## src/rtl/lvl_state_ctrl_if.sv

```systemverilog
// ============================================================================
// Module   : lvl_state_ctrl_if
// Brief    : Interface bundle for the level-state chain controller. It carries
//            the requests, level-state memory port, chain load/readback and
//            the backtrack handshake.
// Revision : 1.0 - initial release
// ============================================================================
`default_nettype none

interface lvl_state_ctrl_if #(
    parameter int NUM_LVL          = 8,
    parameter int WIDTH_LVL_STATES = 11,
    parameter int WIDTH_LVL        = 16,
    parameter int WIDTH_BIN_ID     = 10,
    parameter int WIDTH_ADDR       = 12
);
    logic                                  start_load_i;
    logic                                  start_save_i;
    logic                                  start_bkt_i;
    logic [WIDTH_ADDR-1:0]                 base_addr_i;
    logic [WIDTH_LVL-1:0]                  max_lvl_i;
    logic                                  busy_o;
    logic                                  done_o;
    logic                                  mem_rd_en_o;
    logic                                  mem_wr_en_o;
    logic [WIDTH_ADDR-1:0]                 mem_addr_o;
    logic [WIDTH_LVL_STATES-1:0]           mem_wdata_o;
    logic [WIDTH_LVL_STATES-1:0]           mem_rdata_i;
    logic                                  wr_states_o;
    logic [NUM_LVL*WIDTH_LVL_STATES-1:0]   lvl_states_all_o;
    logic [NUM_LVL*WIDTH_LVL_STATES-1:0]   lvl_states_all_i;
    logic [WIDTH_LVL-1:0]                  max_lvl_o;
    logic                                  apply_bkt_o;
    logic [1:0]                            findflag_tail_i;
    logic [WIDTH_BIN_ID-1:0]               bkt_bin_or_i;
    logic [WIDTH_LVL-1:0]                  bkt_lvl_or_i;
    logic                                  bkt_valid_o;
    logic [WIDTH_BIN_ID-1:0]               bkt_bin_o;
    logic [WIDTH_LVL-1:0]                  bkt_lvl_o;
    logic                                  bkt_none_o;

    // Environment side: bin manager, level-state memory and the cell chain.
    modport master (
        output start_load_i, start_save_i, start_bkt_i, base_addr_i, max_lvl_i,
        output mem_rdata_i, lvl_states_all_i, findflag_tail_i, bkt_bin_or_i, bkt_lvl_or_i,
        input  busy_o, done_o, mem_rd_en_o, mem_wr_en_o, mem_addr_o, mem_wdata_o,
        input  wr_states_o, lvl_states_all_o, max_lvl_o, apply_bkt_o,
        input  bkt_valid_o, bkt_bin_o, bkt_lvl_o, bkt_none_o
    );

    // Controller side.
    modport slave (
        input  start_load_i, start_save_i, start_bkt_i, base_addr_i, max_lvl_i,
        input  mem_rdata_i, lvl_states_all_i, findflag_tail_i, bkt_bin_or_i, bkt_lvl_or_i,
        output busy_o, done_o, mem_rd_en_o, mem_wr_en_o, mem_addr_o, mem_wdata_o,
        output wr_states_o, lvl_states_all_o, max_lvl_o, apply_bkt_o,
        output bkt_valid_o, bkt_bin_o, bkt_lvl_o, bkt_none_o
    );
endinterface

`default_nettype wire

```

## src/rtl/lvl_state_ctrl.sv

```systemverilog
// ============================================================================
// Module   : lvl_state_ctrl
// Brief    : Drives the level-state cell chain: memory->chain load, chain->memory
//            save, and the find/apply backtrack-level sequence with UNSAT flag.
// Revision : 1.0 - initial release
// ============================================================================
`default_nettype none

module lvl_state_ctrl #(
    parameter int NUM_LVL          = 8,
    parameter int WIDTH_LVL_STATES = 11,
    parameter int WIDTH_LVL        = 16,
    parameter int WIDTH_BIN_ID     = 10,
    parameter int WIDTH_ADDR       = 12
) (
    input  logic            clk,
    input  logic            rst,
    lvl_state_ctrl_if.slave bus
);
    localparam int c_w     = WIDTH_LVL_STATES;
    localparam int c_vec_w = NUM_LVL * WIDTH_LVL_STATES;
    localparam int c_cnt_w = $clog2(NUM_LVL + 1);
    localparam logic [c_cnt_w-1:0] c_last_idx = c_cnt_w'(NUM_LVL - 1);
    localparam logic [c_cnt_w-1:0] c_num_lvl  = c_cnt_w'(NUM_LVL);

    typedef enum logic [2:0] {
        ST_IDLE     = 3'd0,
        ST_LOAD_RD  = 3'd1,
        ST_LOAD_WR  = 3'd2,
        ST_SAVE_WR  = 3'd3,
        ST_BKT_FIND = 3'd4,
        ST_BKT_RES  = 3'd5
    } state_t;

    state_t                    r_state,     w_state;
    logic [c_cnt_w-1:0]        r_cnt,       w_cnt;
    logic [WIDTH_ADDR-1:0]     r_base,      w_base;
    logic [c_vec_w-1:0]        r_buf,       w_buf;
    logic [c_vec_w-1:0]        r_snap,      w_snap;
    logic [c_vec_w-1:0]        r_vec,       w_vec;
    logic                      r_busy,      w_busy;
    logic                      r_done,      w_done;
    logic                      r_rd_en,     w_rd_en;
    logic                      r_wr_en,     w_wr_en;
    logic [WIDTH_ADDR-1:0]     r_addr,      w_addr;
    logic [c_w-1:0]            r_wdata,     w_wdata;
    logic                      r_wr_states, w_wr_states;
    logic [WIDTH_LVL-1:0]      r_max_lvl,   w_max_lvl;
    logic                      r_bkt_valid, w_bkt_valid;
    logic [WIDTH_BIN_ID-1:0]   r_bkt_bin,   w_bkt_bin;
    logic [WIDTH_LVL-1:0]      r_bkt_lvl,   w_bkt_lvl;
    logic                      r_bkt_none,  w_bkt_none;
    logic                      w_found;

    assign w_found = (bus.findflag_tail_i != 2'b00);

    always_comb begin
        w_state     = r_state;
        w_cnt       = r_cnt;
        w_base      = r_base;
        w_buf       = r_buf;
        w_snap      = r_snap;
        w_vec       = r_vec;
        w_done      = 1'b0;
        w_rd_en     = 1'b0;
        w_wr_en     = 1'b0;
        w_addr      = '0;
        w_wdata     = '0;
        w_wr_states = 1'b0;
        w_max_lvl   = '0;
        w_bkt_valid = 1'b0;
        w_bkt_bin   = r_bkt_bin;
        w_bkt_lvl   = r_bkt_lvl;
        w_bkt_none  = r_bkt_none;

        case (r_state)
            ST_IDLE: begin
                if (bus.start_load_i) begin
                    w_state = ST_LOAD_RD;
                    w_cnt   = '0;
                    w_base  = bus.base_addr_i;
                    w_buf   = '0;
                    w_rd_en = 1'b1;
                    w_addr  = bus.base_addr_i;
                end else if (bus.start_save_i) begin
                    w_state = ST_SAVE_WR;
                    w_cnt   = '0;
                    w_base  = bus.base_addr_i;
                    w_snap  = bus.lvl_states_all_i;
                    w_wr_en = 1'b1;
                    w_addr  = bus.base_addr_i;
                    w_wdata = bus.lvl_states_all_i[c_w-1:0];
                end else if (bus.start_bkt_i) begin
                    w_state   = ST_BKT_FIND;
                    w_max_lvl = bus.max_lvl_i;
                end
            end

            // r_cnt is (cycle - 1); read data for entry r_cnt-1 is on the bus now.
            ST_LOAD_RD: begin
                w_cnt = r_cnt + 1'b1;
                if (r_cnt != '0) begin
                    w_buf[(int'(r_cnt) - 1) * c_w +: c_w] = bus.mem_rdata_i;
                end
                if (r_cnt < c_last_idx) begin
                    w_rd_en = 1'b1;
                    w_addr  = r_base + WIDTH_ADDR'(r_cnt + 1'b1);
                end
                if (r_cnt == c_num_lvl) begin
                    w_state     = ST_LOAD_WR;
                    w_vec       = w_buf;
                    w_wr_states = 1'b1;
                    w_done      = 1'b1;
                end
            end

            ST_LOAD_WR: begin
                w_state = ST_IDLE;
            end

            ST_SAVE_WR: begin
                w_cnt = r_cnt + 1'b1;
                if (r_cnt < c_last_idx) begin
                    w_wr_en = 1'b1;
                    w_addr  = r_base + WIDTH_ADDR'(r_cnt + 1'b1);
                    w_wdata = r_snap[(int'(r_cnt) + 1) * c_w +: c_w];
                end
                if (r_cnt == c_last_idx) begin
                    w_done = 1'b1;
                end
                if (r_cnt == c_num_lvl) begin
                    w_state = ST_IDLE;
                end
            end

            // Chain answers combinationally to max_lvl_o during this cycle.
            ST_BKT_FIND: begin
                w_state     = ST_BKT_RES;
                w_bkt_valid = 1'b1;
                w_done      = 1'b1;
                w_bkt_bin   = w_found ? bus.bkt_bin_or_i : '0;
                w_bkt_lvl   = w_found ? bus.bkt_lvl_or_i : '0;
                w_bkt_none  = ~w_found;
            end

            ST_BKT_RES: begin
                w_state = ST_IDLE;
            end

            default: begin
                w_state = ST_IDLE;
            end
        endcase

        w_busy = (w_state != ST_IDLE);
    end

    always_ff @(posedge clk) begin
        if (rst) begin
            r_state     <= ST_IDLE;
            r_cnt       <= '0;
            r_base      <= '0;
            r_buf       <= '0;
            r_snap      <= '0;
            r_vec       <= '0;
            r_busy      <= 1'b0;
            r_done      <= 1'b0;
            r_rd_en     <= 1'b0;
            r_wr_en     <= 1'b0;
            r_addr      <= '0;
            r_wdata     <= '0;
            r_wr_states <= 1'b0;
            r_max_lvl   <= '0;
            r_bkt_valid <= 1'b0;
            r_bkt_bin   <= '0;
            r_bkt_lvl   <= '0;
            r_bkt_none  <= 1'b0;
        end else begin
            r_state     <= w_state;
            r_cnt       <= w_cnt;
            r_base      <= w_base;
            r_buf       <= w_buf;
            r_snap      <= w_snap;
            r_vec       <= w_vec;
            r_busy      <= w_busy;
            r_done      <= w_done;
            r_rd_en     <= w_rd_en;
            r_wr_en     <= w_wr_en;
            r_addr      <= w_addr;
            r_wdata     <= w_wdata;
            r_wr_states <= w_wr_states;
            r_max_lvl   <= w_max_lvl;
            r_bkt_valid <= w_bkt_valid;
            r_bkt_bin   <= w_bkt_bin;
            r_bkt_lvl   <= w_bkt_lvl;
            r_bkt_none  <= w_bkt_none;
        end
    end

    assign bus.busy_o           = r_busy;
    assign bus.done_o           = r_done;
    assign bus.mem_rd_en_o      = r_rd_en;
    assign bus.mem_wr_en_o      = r_wr_en;
    assign bus.mem_addr_o       = r_addr;
    assign bus.mem_wdata_o      = r_wdata;
    assign bus.wr_states_o      = r_wr_states;
    assign bus.lvl_states_all_o = r_vec;
    assign bus.max_lvl_o        = r_max_lvl;
    // The flip must land on the same edge that closes the find cycle.
    assign bus.apply_bkt_o      = (r_state == ST_BKT_FIND) && w_found;
    assign bus.bkt_valid_o      = r_bkt_valid;
    assign bus.bkt_bin_o        = r_bkt_bin;
    assign bus.bkt_lvl_o        = r_bkt_lvl;
    assign bus.bkt_none_o       = r_bkt_none;

endmodule

`default_nettype wire
```

## src/flat_wrapper.sv

```systemverilog
// flat-port wrapper written by rule: the top's interface ports become plain ports
module lvl_state_ctrl_flat 
#(
    parameter int NUM_LVL          = 8,
    parameter int WIDTH_LVL_STATES = 11,
    parameter int WIDTH_LVL        = 16,
    parameter int WIDTH_BIN_ID     = 10,
    parameter int WIDTH_ADDR       = 12
)
  (clk, rst, bus_start_load_i, bus_start_save_i, bus_start_bkt_i, bus_base_addr_i, bus_max_lvl_i, bus_mem_rdata_i, bus_lvl_states_all_i, bus_findflag_tail_i, bus_bkt_bin_or_i, bus_bkt_lvl_or_i, bus_busy_o, bus_done_o, bus_mem_rd_en_o, bus_mem_wr_en_o, bus_mem_addr_o, bus_mem_wdata_o, bus_wr_states_o, bus_lvl_states_all_o, bus_max_lvl_o, bus_apply_bkt_o, bus_bkt_valid_o, bus_bkt_bin_o, bus_bkt_lvl_o, bus_bkt_none_o);
  lvl_state_ctrl_if #(.NUM_LVL(NUM_LVL), .WIDTH_LVL_STATES(WIDTH_LVL_STATES), .WIDTH_LVL(WIDTH_LVL), .WIDTH_BIN_ID(WIDTH_BIN_ID), .WIDTH_ADDR(WIDTH_ADDR)) bus_i ();
  input  logic clk;
  input  logic rst;
  input wire logic [$bits(bus_i.start_load_i)-1:0] bus_start_load_i;
  input wire logic [$bits(bus_i.start_save_i)-1:0] bus_start_save_i;
  input wire logic [$bits(bus_i.start_bkt_i)-1:0] bus_start_bkt_i;
  input wire logic [$bits(bus_i.base_addr_i)-1:0] bus_base_addr_i;
  input wire logic [$bits(bus_i.max_lvl_i)-1:0] bus_max_lvl_i;
  input wire logic [$bits(bus_i.mem_rdata_i)-1:0] bus_mem_rdata_i;
  input wire logic [$bits(bus_i.lvl_states_all_i)-1:0] bus_lvl_states_all_i;
  input wire logic [$bits(bus_i.findflag_tail_i)-1:0] bus_findflag_tail_i;
  input wire logic [$bits(bus_i.bkt_bin_or_i)-1:0] bus_bkt_bin_or_i;
  input wire logic [$bits(bus_i.bkt_lvl_or_i)-1:0] bus_bkt_lvl_or_i;
  output wire logic [$bits(bus_i.busy_o)-1:0] bus_busy_o;
  output wire logic [$bits(bus_i.done_o)-1:0] bus_done_o;
  output wire logic [$bits(bus_i.mem_rd_en_o)-1:0] bus_mem_rd_en_o;
  output wire logic [$bits(bus_i.mem_wr_en_o)-1:0] bus_mem_wr_en_o;
  output wire logic [$bits(bus_i.mem_addr_o)-1:0] bus_mem_addr_o;
  output wire logic [$bits(bus_i.mem_wdata_o)-1:0] bus_mem_wdata_o;
  output wire logic [$bits(bus_i.wr_states_o)-1:0] bus_wr_states_o;
  output wire logic [$bits(bus_i.lvl_states_all_o)-1:0] bus_lvl_states_all_o;
  output wire logic [$bits(bus_i.max_lvl_o)-1:0] bus_max_lvl_o;
  output wire logic [$bits(bus_i.apply_bkt_o)-1:0] bus_apply_bkt_o;
  output wire logic [$bits(bus_i.bkt_valid_o)-1:0] bus_bkt_valid_o;
  output wire logic [$bits(bus_i.bkt_bin_o)-1:0] bus_bkt_bin_o;
  output wire logic [$bits(bus_i.bkt_lvl_o)-1:0] bus_bkt_lvl_o;
  output wire logic [$bits(bus_i.bkt_none_o)-1:0] bus_bkt_none_o;
  assign bus_i.start_load_i = bus_start_load_i;
  assign bus_i.start_save_i = bus_start_save_i;
  assign bus_i.start_bkt_i = bus_start_bkt_i;
  assign bus_i.base_addr_i = bus_base_addr_i;
  assign bus_i.max_lvl_i = bus_max_lvl_i;
  assign bus_i.mem_rdata_i = bus_mem_rdata_i;
  assign bus_i.lvl_states_all_i = bus_lvl_states_all_i;
  assign bus_i.findflag_tail_i = bus_findflag_tail_i;
  assign bus_i.bkt_bin_or_i = bus_bkt_bin_or_i;
  assign bus_i.bkt_lvl_or_i = bus_bkt_lvl_or_i;
  assign bus_busy_o = bus_i.busy_o;
  assign bus_done_o = bus_i.done_o;
  assign bus_mem_rd_en_o = bus_i.mem_rd_en_o;
  assign bus_mem_wr_en_o = bus_i.mem_wr_en_o;
  assign bus_mem_addr_o = bus_i.mem_addr_o;
  assign bus_mem_wdata_o = bus_i.mem_wdata_o;
  assign bus_wr_states_o = bus_i.wr_states_o;
  assign bus_lvl_states_all_o = bus_i.lvl_states_all_o;
  assign bus_max_lvl_o = bus_i.max_lvl_o;
  assign bus_apply_bkt_o = bus_i.apply_bkt_o;
  assign bus_bkt_valid_o = bus_i.bkt_valid_o;
  assign bus_bkt_bin_o = bus_i.bkt_bin_o;
  assign bus_bkt_lvl_o = bus_i.bkt_lvl_o;
  assign bus_bkt_none_o = bus_i.bkt_none_o;
  lvl_state_ctrl #(.NUM_LVL(NUM_LVL), .WIDTH_LVL_STATES(WIDTH_LVL_STATES), .WIDTH_LVL(WIDTH_LVL), .WIDTH_BIN_ID(WIDTH_BIN_ID), .WIDTH_ADDR(WIDTH_ADDR)) u_core (.clk(clk), .rst(rst), .bus(bus_i));
endmodule
```

## config.mk

```make
export PLATFORM = asap7
export DESIGN_NAME = lvl_state_ctrl_flat
export DESIGN_NICKNAME = d
export VERILOG_FILES = /design/src/rtl/lvl_state_ctrl_if.sv /design/src/rtl/lvl_state_ctrl.sv /design/src/flat_wrapper.sv
export SDC_FILE = /design/constraint.sdc
export NUM_CORES = 1
export LEC_CHECK = 0
export BUFFER_PORTS_ARGS = -buffer_cell BUFx4_ASAP7_75t_R
export CAP_MARGIN = 20
export CORE_AREA = 2 2 35.3 28.9
export CORNER = TC
export CTS_BUF_LIST = BUFx8_ASAP7_75t_R
export DETAILED_ROUTE_END_ITERATION = 8
export DIE_AREA = 0 0 37.3 30.9
export HOLD_SLACK_MARGIN = 3.0
export PLACE_DENSITY = 0.63
export SYNTH_ARGS = -nofsm -noshare
export SYNTH_HDL_FRONTEND = slang
export SYNTH_SLANG_ARGS = --single-unit
```

## constraint.sdc

```tcl
# times in ps, capacitances in fF
create_clock -name clk -period 1338 [get_ports clk]
set_clock_uncertainty 5 [all_clocks]
set_input_delay 133.8 -clock clk [delete_from_list [all_inputs] [get_ports clk]]
set_output_delay 133.8 -clock clk [all_outputs]
set_load 10 [all_outputs]
```

Word level (Yosys, flattened, before mapping). Index checks and enable logic that the tools add are counted.

Bits in registers: 355. Bits in latches: 0. Bits in writable memories: 0. ROM bits: 0. Input port bits: 160. Output and inout bits: 161. Word-level logic and storage cells: 93. Memories: 0.

Add/sub/neg operators: 6. $mul: 2. Div/mod/pow operators: 0. Order comparisons: 1. Equality and inequality tests: 7. Shifts and indexed selects: 3. Multiplexer cells: 35. Bitwise logic cells: 5. Reductions and logical operators: 16.

Operators by type and width (number): $mux W88 (2); $pmux W88 S2 (1); $bwmux W88 (1); $shift A11 B33 Y88 const A (1); $shiftx A11 B33 Y88 (1); $shiftx A88 B32 Y11 (1); $mul A32 B5 Y32 const B (2); $mux W12 (5); $mux W11 (3); $neg A32 Y33 (1); $pmux W12 S2 (1); $pmux W11 S2 (1); $mux W16 (1); $mux W3 (5); $add A12 B12 Y12 (1); $pmux W3 S4 (1); $add A4 B1 Y5 const B (2); $mux W10 (1); $mux W4 (2); $pmux W4 S2 (1); $reduce_and A2 Y1 (4); $reduce_bool A2 Y1 (4); $mux W1 (7); $not A1 Y1 (5); 19 further kinds (21).

Logic depth before layout (Yosys ltp). Gate-level depths: netlist of run 1.

Depth in word-level cells: 7. Mapped depth: 16. Mapped depth without buffers: 13.

Worst setup path before layout of run 1. OpenSTA, ideal clock, no wires.

Path kind: register to register. Start: register u_core.r_cnt[1]. End: register u_core.r_wdata[4] (netlist: u_core.bus.mem_wdata_o[4]). Setup time: 20.0 ps. Arrival time: 532.9 ps. Data required time: 1313.0 ps. Setup slack: 780.1 ps. Cell stages (with the launch flop): 16. Path buffers: 4. Period minus slack after synthesis: 557.9 ps. Cells stage by stage: DFFHQNx1 > BUFx6f > BUFx2 > AND2x2 > XNOR2x2 > FAx1 > INVx1 > OA21x2 > AOI211x1 > BUFx2 > BUFx2 > NAND2x1 > AO33x2 > OA33x2 > NAND2x1 > AO21x1.

Word-level cells in the longest chain between the ends: 5. Elaborated cells on any way between the ends: 6. Classes of those cells: add/sub: 1; mul: 1; order compare: 1; shift: 1; mux: 2.

RTL lines: from (decl) (line lvl_state_ctrl.sv:36) `logic [c_cnt_w-1:0] r_cnt, w_cnt;`; from (signal assigned) (line lvl_state_ctrl.sv:180) `r_cnt <= w_cnt;`; $add A4 B1 Y5 (line lvl_state_ctrl.sv:126) `w_wdata = r_snap[(int'(r_cnt) + 1) * c_w +: c_w];`; $mul A32 B5 Y32 (line lvl_state_ctrl.sv:126); $shiftx A88 B32 Y11 (line lvl_state_ctrl.sv:126); $mux W11 (*) (line lvl_state_ctrl.sv:123) `if (r_cnt < c_last_idx) begin`; $pmux W11 S2 (*) (line lvl_state_ctrl.sv:76) `case (r_state)`; to (signal assigned) (line lvl_state_ctrl.sv:190) `r_wdata <= w_wdata;`; to (decl) (line lvl_state_ctrl.sv:46) `logic [c_w-1:0] r_wdata, w_wdata;`.

Every way passes the cells marked *; elsewhere a longest branch is shown, timed or not. A chain may end at the register's enable or synchronous reset.

Worst setup path after layout of run 1.
Start: register u_core.r_cnt[0]. End: register u_core.r_wdata[1] (netlist: u_core.bus.mem_wdata_o[1]).

The elaborated chain is that of the path after synthesis.

==> results of run 1 <==
==> worst register-to-register path, stage delays in order, from the launching register on <==
cell and delay (ps):
DFFHQNx2 54, BUFx3 81, INVx2 143, AND2x2 75
XNOR2x2 37, FAx1 94, INVx1 33, OA21x2 30
AO211x2 28, BUFx3 88, NOR2x1 84, AND2x2 38
AO32x1 31, AO21x1 23, OA21x2 24, OA211x2 31
==> layout by cell type, fill, tap and decap left out, drive strengths merged, types with 6 or more instances in the layout <==
master  count
OAI22      49
AND3       46
OA211     143
OAI21      15
DFFHQN    345
AO22       59
OR2        27
INV       258
AO33       15
OR3        52
AOI211     17
AND2      211
AO21      150
XNOR2      13
BUF       388
AO32       49
OA21      161
NOR2       87
OR4         7
NAND2     208
AND4       10
XOR2        6
AO221      46
AOI22      34
AOI21     129
==> path summary, 6_finish.rpt <==
kind                                       start                         to  slack (ps)  cells past startpoint
worst max register to register   u_core.r_cnt[0]  u_core.bus.mem_wdata_o[1]         430                     15
worst min register to register  u_core.r_buf[48]           u_core.r_buf[48]          47                      1
worst max-delay path             u_core.r_cnt[0]  u_core.bus.mem_wdata_o[1]         430                     15
worst min-delay path            u_core.r_buf[48]           u_core.r_buf[48]          47                      1
==> sequential cells by signal, summed over array words and instances, names as in the netlist <==
register                     flops
u_core.bus.lvl_states_all_o     88
u_core.bus.bkt_lvl_o            16
u_core.r_base                   12
u_core.r_buf                    78
u_core.bus.mem_rd_en_o           1
u_core.bus.busy_o                1
u_core.bus.bkt_valid_o           1
u_core.bus.done_o                1
u_core.bus.mem_wdata_o          11
u_core.bus.wr_states_o           1
u_core.bus.bkt_bin_o            10
u_core.bus.max_lvl_o            16
u_core.bus.bkt_none_o            1
u_core.r_state                   3
u_core.r_cnt                     4
u_core.bus.mem_wr_en_o           1
u_core.bus.mem_addr_o           12
u_core.r_snap                   88
==> per-stage QoR <==
| step | instances | hold slack [ps] | setup slack (ps) |
|---|---|---|---|
| global placement | 2719 | 46.2 | 462 |
| global route | 2794 | 48.0 | 403 |
| CTS | 2794 | 46.9 | 448 |
| finish | 2794 | 46.9 | 430 |
| floorplan | 2344 | 45.2 | 780 |
| detailed placement | 2719 | 46.8 | 449 |
==> kinds of logic (layout without fill, tap and decap cells) <==
family,count (synthesis),after routing,share of synthesized area
flops,345,345,0.346
simple gates,652,652,0.198
fa+ha+maj,5,5,0.00301
compound gates,878,878,0.353
buf+inv,445,647,0.0894
xor+xnor,19,19,0.0105
==> power by group through the flow <==
stage	Clock, W	Sequential [W]	Combinational (W)
2_1_floorplan	0	0.000340	0.000162
3_3_place_gp	0	0.000343	0.000191
3_5_place_dp	0	0.000343	0.000192
4_1_cts	0.000252	0.000333	0.000193
5_1_grt	0.000263	0.000333	0.000202
6_report	0.000248	0.000333	0.000194
==> layer usage <==
metal,up-vias,share of wire,GRT usage
M1,8531,-,-
M2,12159,0.38,0.191
M3,1614,0.45,0.152
M4,311,0.11,0.0288
M5,8,0.056,0.0288
M6,0,0.00012,0
M7,-,0,0
==> area by class of cell <==
type	count	area, um2
clock buffers	51	8.92
clock inverters	24	1.66
fillers	4253	561
inverters	235	10.4
multi-input cells	1554	164
flip-flops and latches	345	101
well taps	248	7.23
repair buffers	337	34.4
==> results.md, run 1 <==
- The leakage component of the power is 330 nW.
- The most common flop cell mapped by yosys is DFFHQNx1.
- The final wirelength is 8200 um.
- The post-route minimum period is 908 ps.
- Counting instances in the post-synthesis netlist gives the leading cell types as DFFHQNx1, INVx1, AND2x2, NAND2x1, BUFx2.
- The number of clock buffers added by TritonCTS is 43.
- The dominant cell type by area after synthesis is DFFHQNx1.
- The cell type of the slowest stage on the worst timing path is INVx2.
- The start-to-end type of the worst setup path is reg -> reg.
- The dominant delay contributor by cell family on the critical path is buffers and inverters.
- For this run, the number of Yosys warnings is 1.
- The later-pin clock latency in the skew report is 90 ps.
- The number of H-tree branching levels is 2.
- The worst endpoint data arrival time is 986 ps.
- The remaining global-route overflow is 0.
- Summed over all nets, wire length on M4 after detailed routing comes to 934 um.
- The chip width is 37.3 um.
- Counting every instance in the synthesized netlist gives 2344.
- The first global-routing pass estimated 12100 um of wire.
- The worst-path maximum fanout is 80.
- The number of buffers added for setup after CTS is 0.
- The routed wire length on M3 is 3670 um.
- Clock-pin slew was measured on the worst setup and hold paths at 16 ps.
- The quantity of gates resized following cts is 0.
- The number of register bits inferred by synthesis is 345.
- Of the total power, combinational logic draws 0.250.
- The number of detailed-route iterations in the first pass is 6.
- The switching portion of total power is 0.299.
- The number of buffers and inverters on the critical path is 4.
- The total power after layout is 0.000775 W.
- After detailed placement, the total cell area comes to 317 um2.
- Counting distinct cell types in the post-synthesis netlist gives 40.
- The core region is 888 um2.
- The area of the die is 0.00115 mm2.
- Of the total power, registers draw 0.429.
- The vertical die dimension is 30.9 um.
- The maximum operating frequency is 1100 MHz.
- The number of pins with negative max-slew slack in the final report is 0.
- The detailed-route DRC error count is 0.
- Adding up every negative setup slack in the final design gives 0 ps.
- The repair_antennas step left the layout with diodes totalling 0.
- The area growth from synthesis to final layout is 12.6%.
- Setup violations remaining at the end of the flow were counted as 0.
- In this run, the number of DRC markers left after iteration 0 of detailed routing was 777.
- The worst stage delay on the critical path is 123 ps.
- The data required time of the critical path is 1416 ps.
- The net switching component of the power is 0.000231 W.
- The starting utilization of the core area is 0.327.
- The sequential-to-total area share from yosys stat is 0.346.
- The number of maximum-capacitance constraint violations is 0.
- The worst hold-check path type is reg -> reg.
- The post-detailed-placement half-perimeter wirelength is 6080 um.
- Across every metal layer, demand over resource in global routing totals 0.0817.
- By instance count, the leading cell after synthesis is DFFHQNx1.
- Dividing total power by cell area gives a power density of 2370 mW/mm2.
- In this run the remaining antenna-violating nets after routing total 0.
- In this run the mean area of a mapped cell was 0.124 um2.
- The final clock period utilization by the worst path is 0.679.
- IR analysis of the VDD net gives a maximum drop of 0.640 mV.
- The clock sink count is 345.
- Setup repair after global routing left no endpoint under its margin.
- The fraction of final layout cells sized beyond drive strength 1 is 0.391.
- The run finished with clean final reports.
- STA classifies the critical path endpoint as a flop.
- The wire length on M2 is 3130 um.
- In this run the core area contains 99 standard-cell rows.
- The routed length per placed instance is 2.93 um.
- The finished cells cover 327 um2.
- Cell internal power was estimated by the tool at 0.000543 W.
- The count of vias placed by the detailed router is 22623.
- Counting along the longest clock path gives a buffer depth of 3.
- Clock tree synthesis selected as its root buffer the cell BUFx8.
- In the post-synthesis netlist, the biggest area contributors are DFFHQNx1, AND2x2, NAND2x1.
- The number of nets in the synthesized netlist is 2507.
- For the pin with the worst max-slew slack, the measured transition is 304 ps.
- At the end of routability-driven placement, the weighted congestion stood at 0.580.
- The clock tree from TritonCTS is done.
- Walking the worst path, the cells encountered are BUFx3 -> INVx2 -> AND2x2 -> XNOR2x2 -> FAx1 -> INVx1 -> OA21x2 -> AO211x2 -> BUFx3 -> NOR2x1 -> AND2x2 -> AO32x1 -> AO21x1 -> OA21x2 -> OA211x2.
- Port buffering added 320 buffers.
- The share of synthesized area in the top cell type comes to 0.346.
- The worst pin sits at a relative slew slack of 0.0499.
- STA classifies the critical path startpoint as a flop.
- Of all flip-flops after synthesis, the portion carrying an async set or reset was 0.
- The cell area that synthesis handed to floorplanning was 290 um2.
- The share of power burned in the clock network is 0.320.
- The average via count per standard cell is 8.10.
- The net count of the finished layout is 2679.
- During I/O placement, the number of pins put on the boundary was 321.
- The total count of hold-check failures in the final report is 0.
- The hold buffer count at cts is 0.
- The via count of the first global-routing pass is 20256.
- For this run, the share of the core covered by cells in the final layout is 0.369.
- The largest net degree at the start of global routing is 122.
Power figures use the tool's default switching activity.
==> run 2, diff against run 1 <==
ABC_AREA = 1   (was not set)
CORE_AREA = 2 2 36.9 30.1   (was 2 2 35.3 28.9)
DIE_AREA = 0 0 38.9 32.1   (was 0 0 37.3 30.9)
clock period = 920 ps   (was 1338 ps; I/O delays follow)
==> results.md, run 2 <==
- On the critical path the largest part of the delay comes from buffers and inverters.
- The final setup violation count is 0 (unchanged).
- The number of maximum-capacitance constraint violations is 0 (unchanged).
- The accumulated negative setup slack is 0 ps (unchanged).
- The summed instance area of the synthesized netlist is 319 um2 (+9.7%).
- The largest net degree at the start of global routing was 112 (-8.2%).
- The quantity of gates resized following cts is 0 (unchanged).
- The via count of the first global-routing pass came to 21380 (+5.5%).
- The number of nets in the synthesized netlist was 2859 (+14%).
- The maximum operating frequency is 1310 MHz (+19%).
- The final wirelength is 9190 um (+12%).
- The synthesized area divided by synthesized cell count is 0.118 um2 (-4.6%).
- The M4 wire length is 1120 um (+20%).
- The vertical die dimension is 32.1 um (+3.9%).
- The fraction of the core area covered by cells at the end of the flow is 0.368 (-0.000788).
- The commonest cells after synthesis are DFFHQNx1, AOI21x1, INVx1, AO21x1, OAI21x1.
- The flow ran to the end, but the final reports show violations.
- Sorting the synthesized cells by area gives the leading types as DFFHQNx1, AOI21x1, OAI21x1.
- The checks that failed: max-slew violations.
- The worst stage delay on the critical path was 124 ps (about the same).
- The starting utilization of the core area is 0.329 (+0.00177).
- The number of buffers added for setup after CTS is 0 (unchanged).
- The clock edge transition at the registers on the reported setup and hold paths is 16 ps (about the same).
- The area share of the largest cell type after synthesis is 0.317 (-0.0297).
- The start-to-end type of the worst setup path is reg -> reg.
- The number of warnings printed during yosys synthesis is 1 (unchanged).
- The slew at the pin closest to its max-slew limit came to 437 ps (+133 ps).
- The startpoint identified for the worst hold timing path is bus_max_lvl_i[7].
- The area of placed instances was 345 um2 (+9.0%).
- The diode insertion count for antenna repair is 0 (unchanged).
- TritonCTS built the clock tree.
- The final instance area is 356 um2 (+8.9%).
- The startpoint of the worst setup timing path is u_core.r_cnt[0].
- The last weighted congestion value of the routability-driven placer is 0.589 (+1.6%).
- The area of the multi-input gates came to 187 um2 (+14%).
- The power per cell area is 3490 mW/mm2 (+47%).
- The later-pin clock latency in the skew report is 92 ps (+2 ps).
- The hold buffer count at cts is 0 (unchanged).
- The average via count per standard cell came to 7.65 (-5.5%).
- The tightest min-delay check is of the in -> reg type.
- The detailed-route DRC error count came to 0 (unchanged).
- The number of H-tree branching levels was 2 (unchanged).
- The worst-case reg-to-reg path depth is 13 (-2).
- The routed length per placed instance was 2.90 um (-1.3%).
- The number of buffers and inverters on the critical path is 3 (-1).
- The cell repeated most along the worst path is AOI21x1.
- The worst setup path is launched from a flop.
- The layout filler cell count came to 4873 (+15%).
- The data required time of the critical path was 984 ps (-432 ps).
- The largest total area in the synthesized netlist belongs to DFFHQNx1.
- The final clock period utilization by the worst path is 0.830 (+0.151).
- The area of the die is 0.00125 mm2 (+8.3%).
- The remaining global-route overflow is 0 (unchanged).
- The number of nets still failing antenna checks after routing was 0 (unchanged).
- The wire length on M2 is 3680 um (+17%).
- The routed wire length on M3 was 3870 um (+5.5%).
- The core area is 969 um2 (+9.1%).
- The flip-flop and latch area came to 101 um2 (+0.30%).
- The maximum number of buffers from clock root to sink was 3 (unchanged).
- The sequential-to-total area share from yosys stat was 0.317 (-0.0297).
- Setup repair after global routing left no endpoint under its margin.
- The proportion of register bits with asynchronous set or reset after synthesis is 0 (unchanged).
- The number of register bits inferred by synthesis is 346 (+0.29%).
- The number of placed cells counting well taps is 3090 (+14%).
- The site row count is 103 (+4.0%).
- The first-pass GRT wire length is 13300 um (+10%).
- The leakage component of the power is 352 nW (+6.5%).
- The number of port buffers is 320 (unchanged).
- The cell type of the slowest stage on the worst timing path is DFFHQNx3.
- The post-route minimum period is 764 ps (-145 ps).
- The most common library cell in the layout ignoring fill and taps is DFFHQNx1.
- The headroom to the max-slew limit is -0.366 (-0.416).
- The count of cell types in the netlist is 44 (+10%).
- The most repeated cell in the gate-level netlist after synthesis is DFFHQNx1.
- The chip width came to 38.9 um (+4.3%).
- The area growth from synthesis to final layout is 11.8%.
- The number of buffers created by CTS was 45 (+4.7%).
- In the synthesized netlist the dominant register cell turns out to be DFFHQNx1.
- The worst endpoint data arrival time came to 828 ps (-158 ps).
- The number of instances in the synthesized netlist came to 2696 (+15%).
- The worst-path maximum fanout is 68 (-15%).
- The net count of the finished layout was 3043 (+14%).
- The setup slack of the critical path after layout is 156 ps (-273 ps).
- The worst setup path is captured at a flop.
- The signal on the critical path passes through INVx5 -> NOR2x2 -> NOR2x2 -> INVx3 -> BUFx3 -> AO21x1 -> AOI21x1 -> NOR2x1 -> NAND2x1 -> NAND2x1 -> AOI21x1 -> OAI21x1 -> AOI21x1.
- The startpoint of the worst register-to-register path is u_core.r_cnt[0].
- The number of detailed-route iterations in the first pass is 6 (unchanged).
- Leaving out fill and tap cells, the most frequent cells in the layout are DFFHQNx1, INVx1, AOI21x1.
- The number of pins with negative max-slew slack in the final report is 74 (+74).
- The number of placed I/O pins is 321 (unchanged).
- The worst setup slack before clock tree synthesis was 173 ps (-276 ps).
- The critical path depth in cells is 13 (-2).
- The clock sink count is 346 (+0.29%).
- The total count of hold-check failures in the final report is 0 (unchanged).
- The fraction of final layout cells sized beyond drive strength 1 is 0.286 (-0.105).
- The post-detailed-placement half-perimeter wirelength is 7080 um (+16%).
- In this run the clock root is driven by a BUFx8.
- The number of violations reported at the end of detailed-routing iteration 0 was 528 (-32%).
- The filler-free cell count of the finished design was 3172 (+14%).
- The cell count of the worst hold path was 2 (+1).
- The largest voltage drop on the vdd net was 1.42 mV (+120%).
- The count of vias placed by the detailed router is 24275 (+7.3%).
- The overall routing resource usage was 0.0850 (+0.00337).
## run 2: cell types whose count changed after synthesis, moves of 57 or more
cell	before	now
OAI21x1	15	224
AOI21x1	129	322
OA211x2	143	14
AO21x1	150	257
NOR2x1	87	181
AND2x2	210	125
INVx1	232	315
OA21x2	161	218
## run 2: worst paths after layout
path	endpoint	slack, ps
worst min-delay path	u_core.bus.max_lvl_o[7]	25
worst max-delay path	u_core.bus.mem_wdata_o[1]	156
worst max register to register	u_core.bus.mem_wdata_o[1]	156
worst min register to register	u_core.r_buf[84]	48
## run 2: worst register-to-register path: stages (launching register included)
cell      delay [ps]
DFFHQNx3         124
INVx5             90
NOR2x2            55
NOR2x2            88
INVx3            121
BUFx3             94
AO21x1            57
AOI21x1           16
NOR2x1            17
NAND2x1           18
NAND2x1           15
AOI21x1           15
OAI21x1           15
AOI21x1           14
## run 2: through the flow
step | hold WS, ps | power, W
after global routing | 15.9 | 0.00128
final | 24.7 | 0.00124
after floorplan | 46.2 | 0.000824
after global placement | 47.1 | 0.000878
after CTS | 16.3 | 0.00125
after detailed placement | 47.7 | 0.000880
## run 2: power breakdown
group | switching (W) | internal [W] | leakage [nW]
Clock | 0.000178 | 0.000197 | 13.9
Combinational | 0.000241 | 0.000141 | 262
Sequential | 0.0000151 | 0.000471 | 76.5
## run 2: cell families after synthesis
group,after synthesis,synth area share
AND/OR/NAND/NOR,679,0.195
AO/OA/AOI/OAI,1133,0.387
adder cells (fa/ha/maj),4,0.00233
flip-flops,346,0.317
buffers and inverters,528,0.0959
XOR/XNOR,6,0.00302
## run 2: per-layer routing
layer,vias up,part of all wire,track usage
M4,317,0.12,0.0386
M7,-,0,0
M2,13224,0.40,0.203
M5,2,0.057,0.0299
M6,0,0.00022,0
M3,1391,0.42,0.148
M1,9341,-,-
## run 2: area by class of cell
type,instances,area share
Clock buffer,51,0.0251
Multi-Input combinational cell,1822,0.526
Sequential cell,346,0.283
Inverter,325,0.0412
Timing Repair Buffer,340,0.0979
Clock inverter,30,0.00569
Tap cell,258,0.0211
==> run 3, diff against run 2 <==
PLACE_DENSITY = 0.65   (was 0.63)
clock period = 670 ps   (was 920 ps; I/O delays follow)
==> results.md, run 3 (synthesis gave the netlist of run 2 again) <==
- The type of origin of the critical path is a flop.
- The detailed-route DRC error count is 0 (unchanged).
- The checks that failed: max-slew violations.
- The net count of the finished layout is 3143 (+3.3%).
- The core area is 969 um2 (unchanged).
- The run finished, with violations left.
- The number of buffers added for setup after CTS is 0 (unchanged).
- The critical path is of the reg -> reg type.
- The post-detailed-placement half-perimeter wirelength came to 7010 um (-0.96%).
- Among cell families on the critical path, the largest total delay comes from simple AND/OR/NAND/NOR gates.
- The number of maximum-capacitance constraint violations is 0 (unchanged).
- The chip width is 38.9 um (unchanged).
- The end point of the most critical hold path is u_core.r_base[5].
- The largest voltage drop on the vdd net came to 1.95 mV (+38%).
- The worst register-to-register path ends at u_core.bus.mem_wdata_o[1].
- In the layout the commonest cells are DFFHQNx1, INVx1, AOI21x1.
- The number of buffers and inverters on the critical path is 1 (-2).
- The later-pin clock latency in the skew report is 89 ps (-3 ps).
- The clock sink count was 346 (unchanged).
- The maximum number of buffers from clock root to sink is 3 (unchanged).
- The final hold slack is 11.9 ps (-12.8 ps).
- The average via count per standard cell is 7.56 (-1.3%).
- The overall routing resource usage was 0.0845 (-0.000584).
- TritonCTS built the clock tree.
- STA classifies the critical path endpoint as a flop.
- The tightest min-delay check is of the in -> reg type.
- The largest net degree at the start of global routing is 98 (-13%).
- The area growth from synthesis to final layout is 14.2%.
- The final clock period utilization by the worst path is 0.923 (+0.0924).
- The leakage component of the power is 361 nW (+2.6%).
- The routed wire length on M3 is 3890 um (+0.59%).
- The tree is rooted in a BUFx8.
- The power per cell area was 4700 mW/mm2 (+35%).
- The number of H-tree branching levels is 2 (unchanged).
- The via count of the first global-routing pass was 21629 (+1.2%).
- The fraction of final layout cells sized beyond drive strength 1 is 0.310 (+0.0242).
- The detailed router used layers up to and including M5.
- The number of port buffers is 320 (unchanged).
- Setup repair after global routing left no endpoint under its margin.
- The total count of hold-check failures in the final report is 0 (unchanged).
- The first-pass GRT wire length is 13300 um (-0.22%).
- The clock edge transition at the registers on the reported setup and hold paths is 15 ps (about the same).
- The number of pins with negative max-slew slack in the final report is 67 (-9.5%).
- The count of vias placed by the detailed router came to 24710 (+1.8%).
- The total power after layout was 0.00171 W (+38%).
- The critical path goes through BUFx3 -> NOR2x2 -> NOR2x2 -> NOR2x1 -> NOR2x1 -> NOR2x1 -> OAI21x1 -> NAND2x1 -> NAND2x1 -> AOI21x1 -> OAI21x1 -> AOI21x1.
- The headroom to the max-slew limit is -0.510 (-0.144).
- The slew at the pin closest to its max-slew limit came to 483 ps (+46.0 ps).
- The final wirelength is 9100 um (-0.98%).
- The cell repeated most along the worst path is NOR2x1.
- The hold buffer count at cts is 92 (+92).
- The number of nets still failing antenna checks after routing is 0 (unchanged).
- The worst endpoint data arrival time is 690 ps (-138 ps).
- Leaving out fill and tap cells, the most frequent cell in the layout is DFFHQNx1.
- The maximum operating frequency is 1620 MHz (+24%).
- The wire length on M2 is 3640 um (-1.0%).
- The quantity of gates resized following cts is 0 (unchanged).
- The startpoint of the worst register-to-register path is u_core.r_cnt[0].
- The cell type of the slowest stage on the worst timing path is OAI21x1.
- The number of buffers created by CTS is 43 (-4.4%).
- The accumulated negative setup slack is 0 ps (unchanged).
- The final setup violation count is 0 (unchanged).
- The number of detailed-route iterations in the first pass came to 4 (-2).
- The number of violations reported at the end of detailed-routing iteration 0 is 554 (+4.9%).
- The last weighted congestion value of the routability-driven placer was 0.592 (+0.59%).
- The worst-case reg-to-reg path depth is 12 (-1).
- The M4 wire length is 1110 um (-1.1%).
- The number of placed I/O pins is 321 (unchanged).
- The site row count was 103 (unchanged).
- The slack of the worst reg-to-reg path came to 52 ps (-104 ps).
- The worst-path maximum fanout is 41 (-40%).
- The area of the die is 0.00125 mm2 (unchanged).
- The remaining global-route overflow is 0 (unchanged).
- The diode insertion count for antenna repair came to 0 (unchanged).
- The hold path startpoint is bus_base_addr_i[5].
- The data required time of the critical path is 742 ps (-243 ps).
- The worst stage delay on the critical path came to 114 ps (-10 ps).
- The vertical die dimension is 32.1 um (unchanged).
- The post-route minimum period is 618 ps (-146 ps).
- The starting utilization of the core area is 0.329 (unchanged).
- The routed length per placed instance is 2.78 um (-3.9%).
- The cell count of the worst hold path was 3 (+1).
run 3: changes by cell type in the layout (fill, tap and decap cells not counted), sizes merged:
cell	change
BUF	+102
INV	-3
CKINVDC	-1
run 3: final cells by class:
cell class	instances	area (um2)
clock buffers	51	8.92
repair buffers	442	43.1
well taps	258	7.52
fillers	4796	605
inverters	325	14.7
clock inverters	26	1.53
multi-input cells	1822	187
flip-flops and latches	346	101
run 3: power breakdown:
| part | switching (W) | total, W | internal [W] |
|---|---|---|---|
| Combinational | 0.000337 | 0.000540 | 0.000203 |
| Clock | 0.000237 | 0.000504 | 0.000267 |
| Sequential | 0.0000180 | 0.000664 | 0.000646 |
| Total | 0.000592 | 0.00171 | 0.00112 |
run 3: per-stage QoR:
step | util | instance area [um2] | worst slack [ps] | std cells
3_3_place_gp | 0.358 | 347 | 68.5 | 3100
5_1_grt | 0.376 | 364 | 30.1 | 3270
3_5_place_dp | 0.358 | 347 | 63.8 | 3100
6_report | 0.376 | 364 | 51.8 | 3270
4_1_cts | 0.376 | 364 | 55.8 | 3269
2_1_floorplan | - | 319 | 167 | 2696
run 3: worst max path at each step:
stage                     from                        end  depth (start not counted)
4_1_cts        u_core.r_cnt[0]  u_core.bus.mem_wdata_o[0]                         13
5_1_grt        u_core.r_cnt[0]  u_core.bus.mem_wdata_o[0]                         13
3_3_place_gp   u_core.r_cnt[0]  u_core.bus.mem_wdata_o[4]                         13
2_1_floorplan  u_core.r_cnt[0]  u_core.bus.mem_wdata_o[9]                         14
3_5_place_dp   u_core.r_cnt[0]  u_core.bus.mem_wdata_o[6]                         13
6_report       u_core.r_cnt[0]  u_core.bus.mem_wdata_o[1]                         12
run 3: routing by layer:
layer,vias up,GRT usage
M4,294,0.0379
M7,-,0
M5,0,0.0273
M2,13382,0.202
M1,9539,-
M6,0,0
M3,1495,0.149
run 3: tightest hold or removal path, stage by stage:
cell     delay [ps]
BUFx4            22
NAND2x1          17
AOI21x1          11
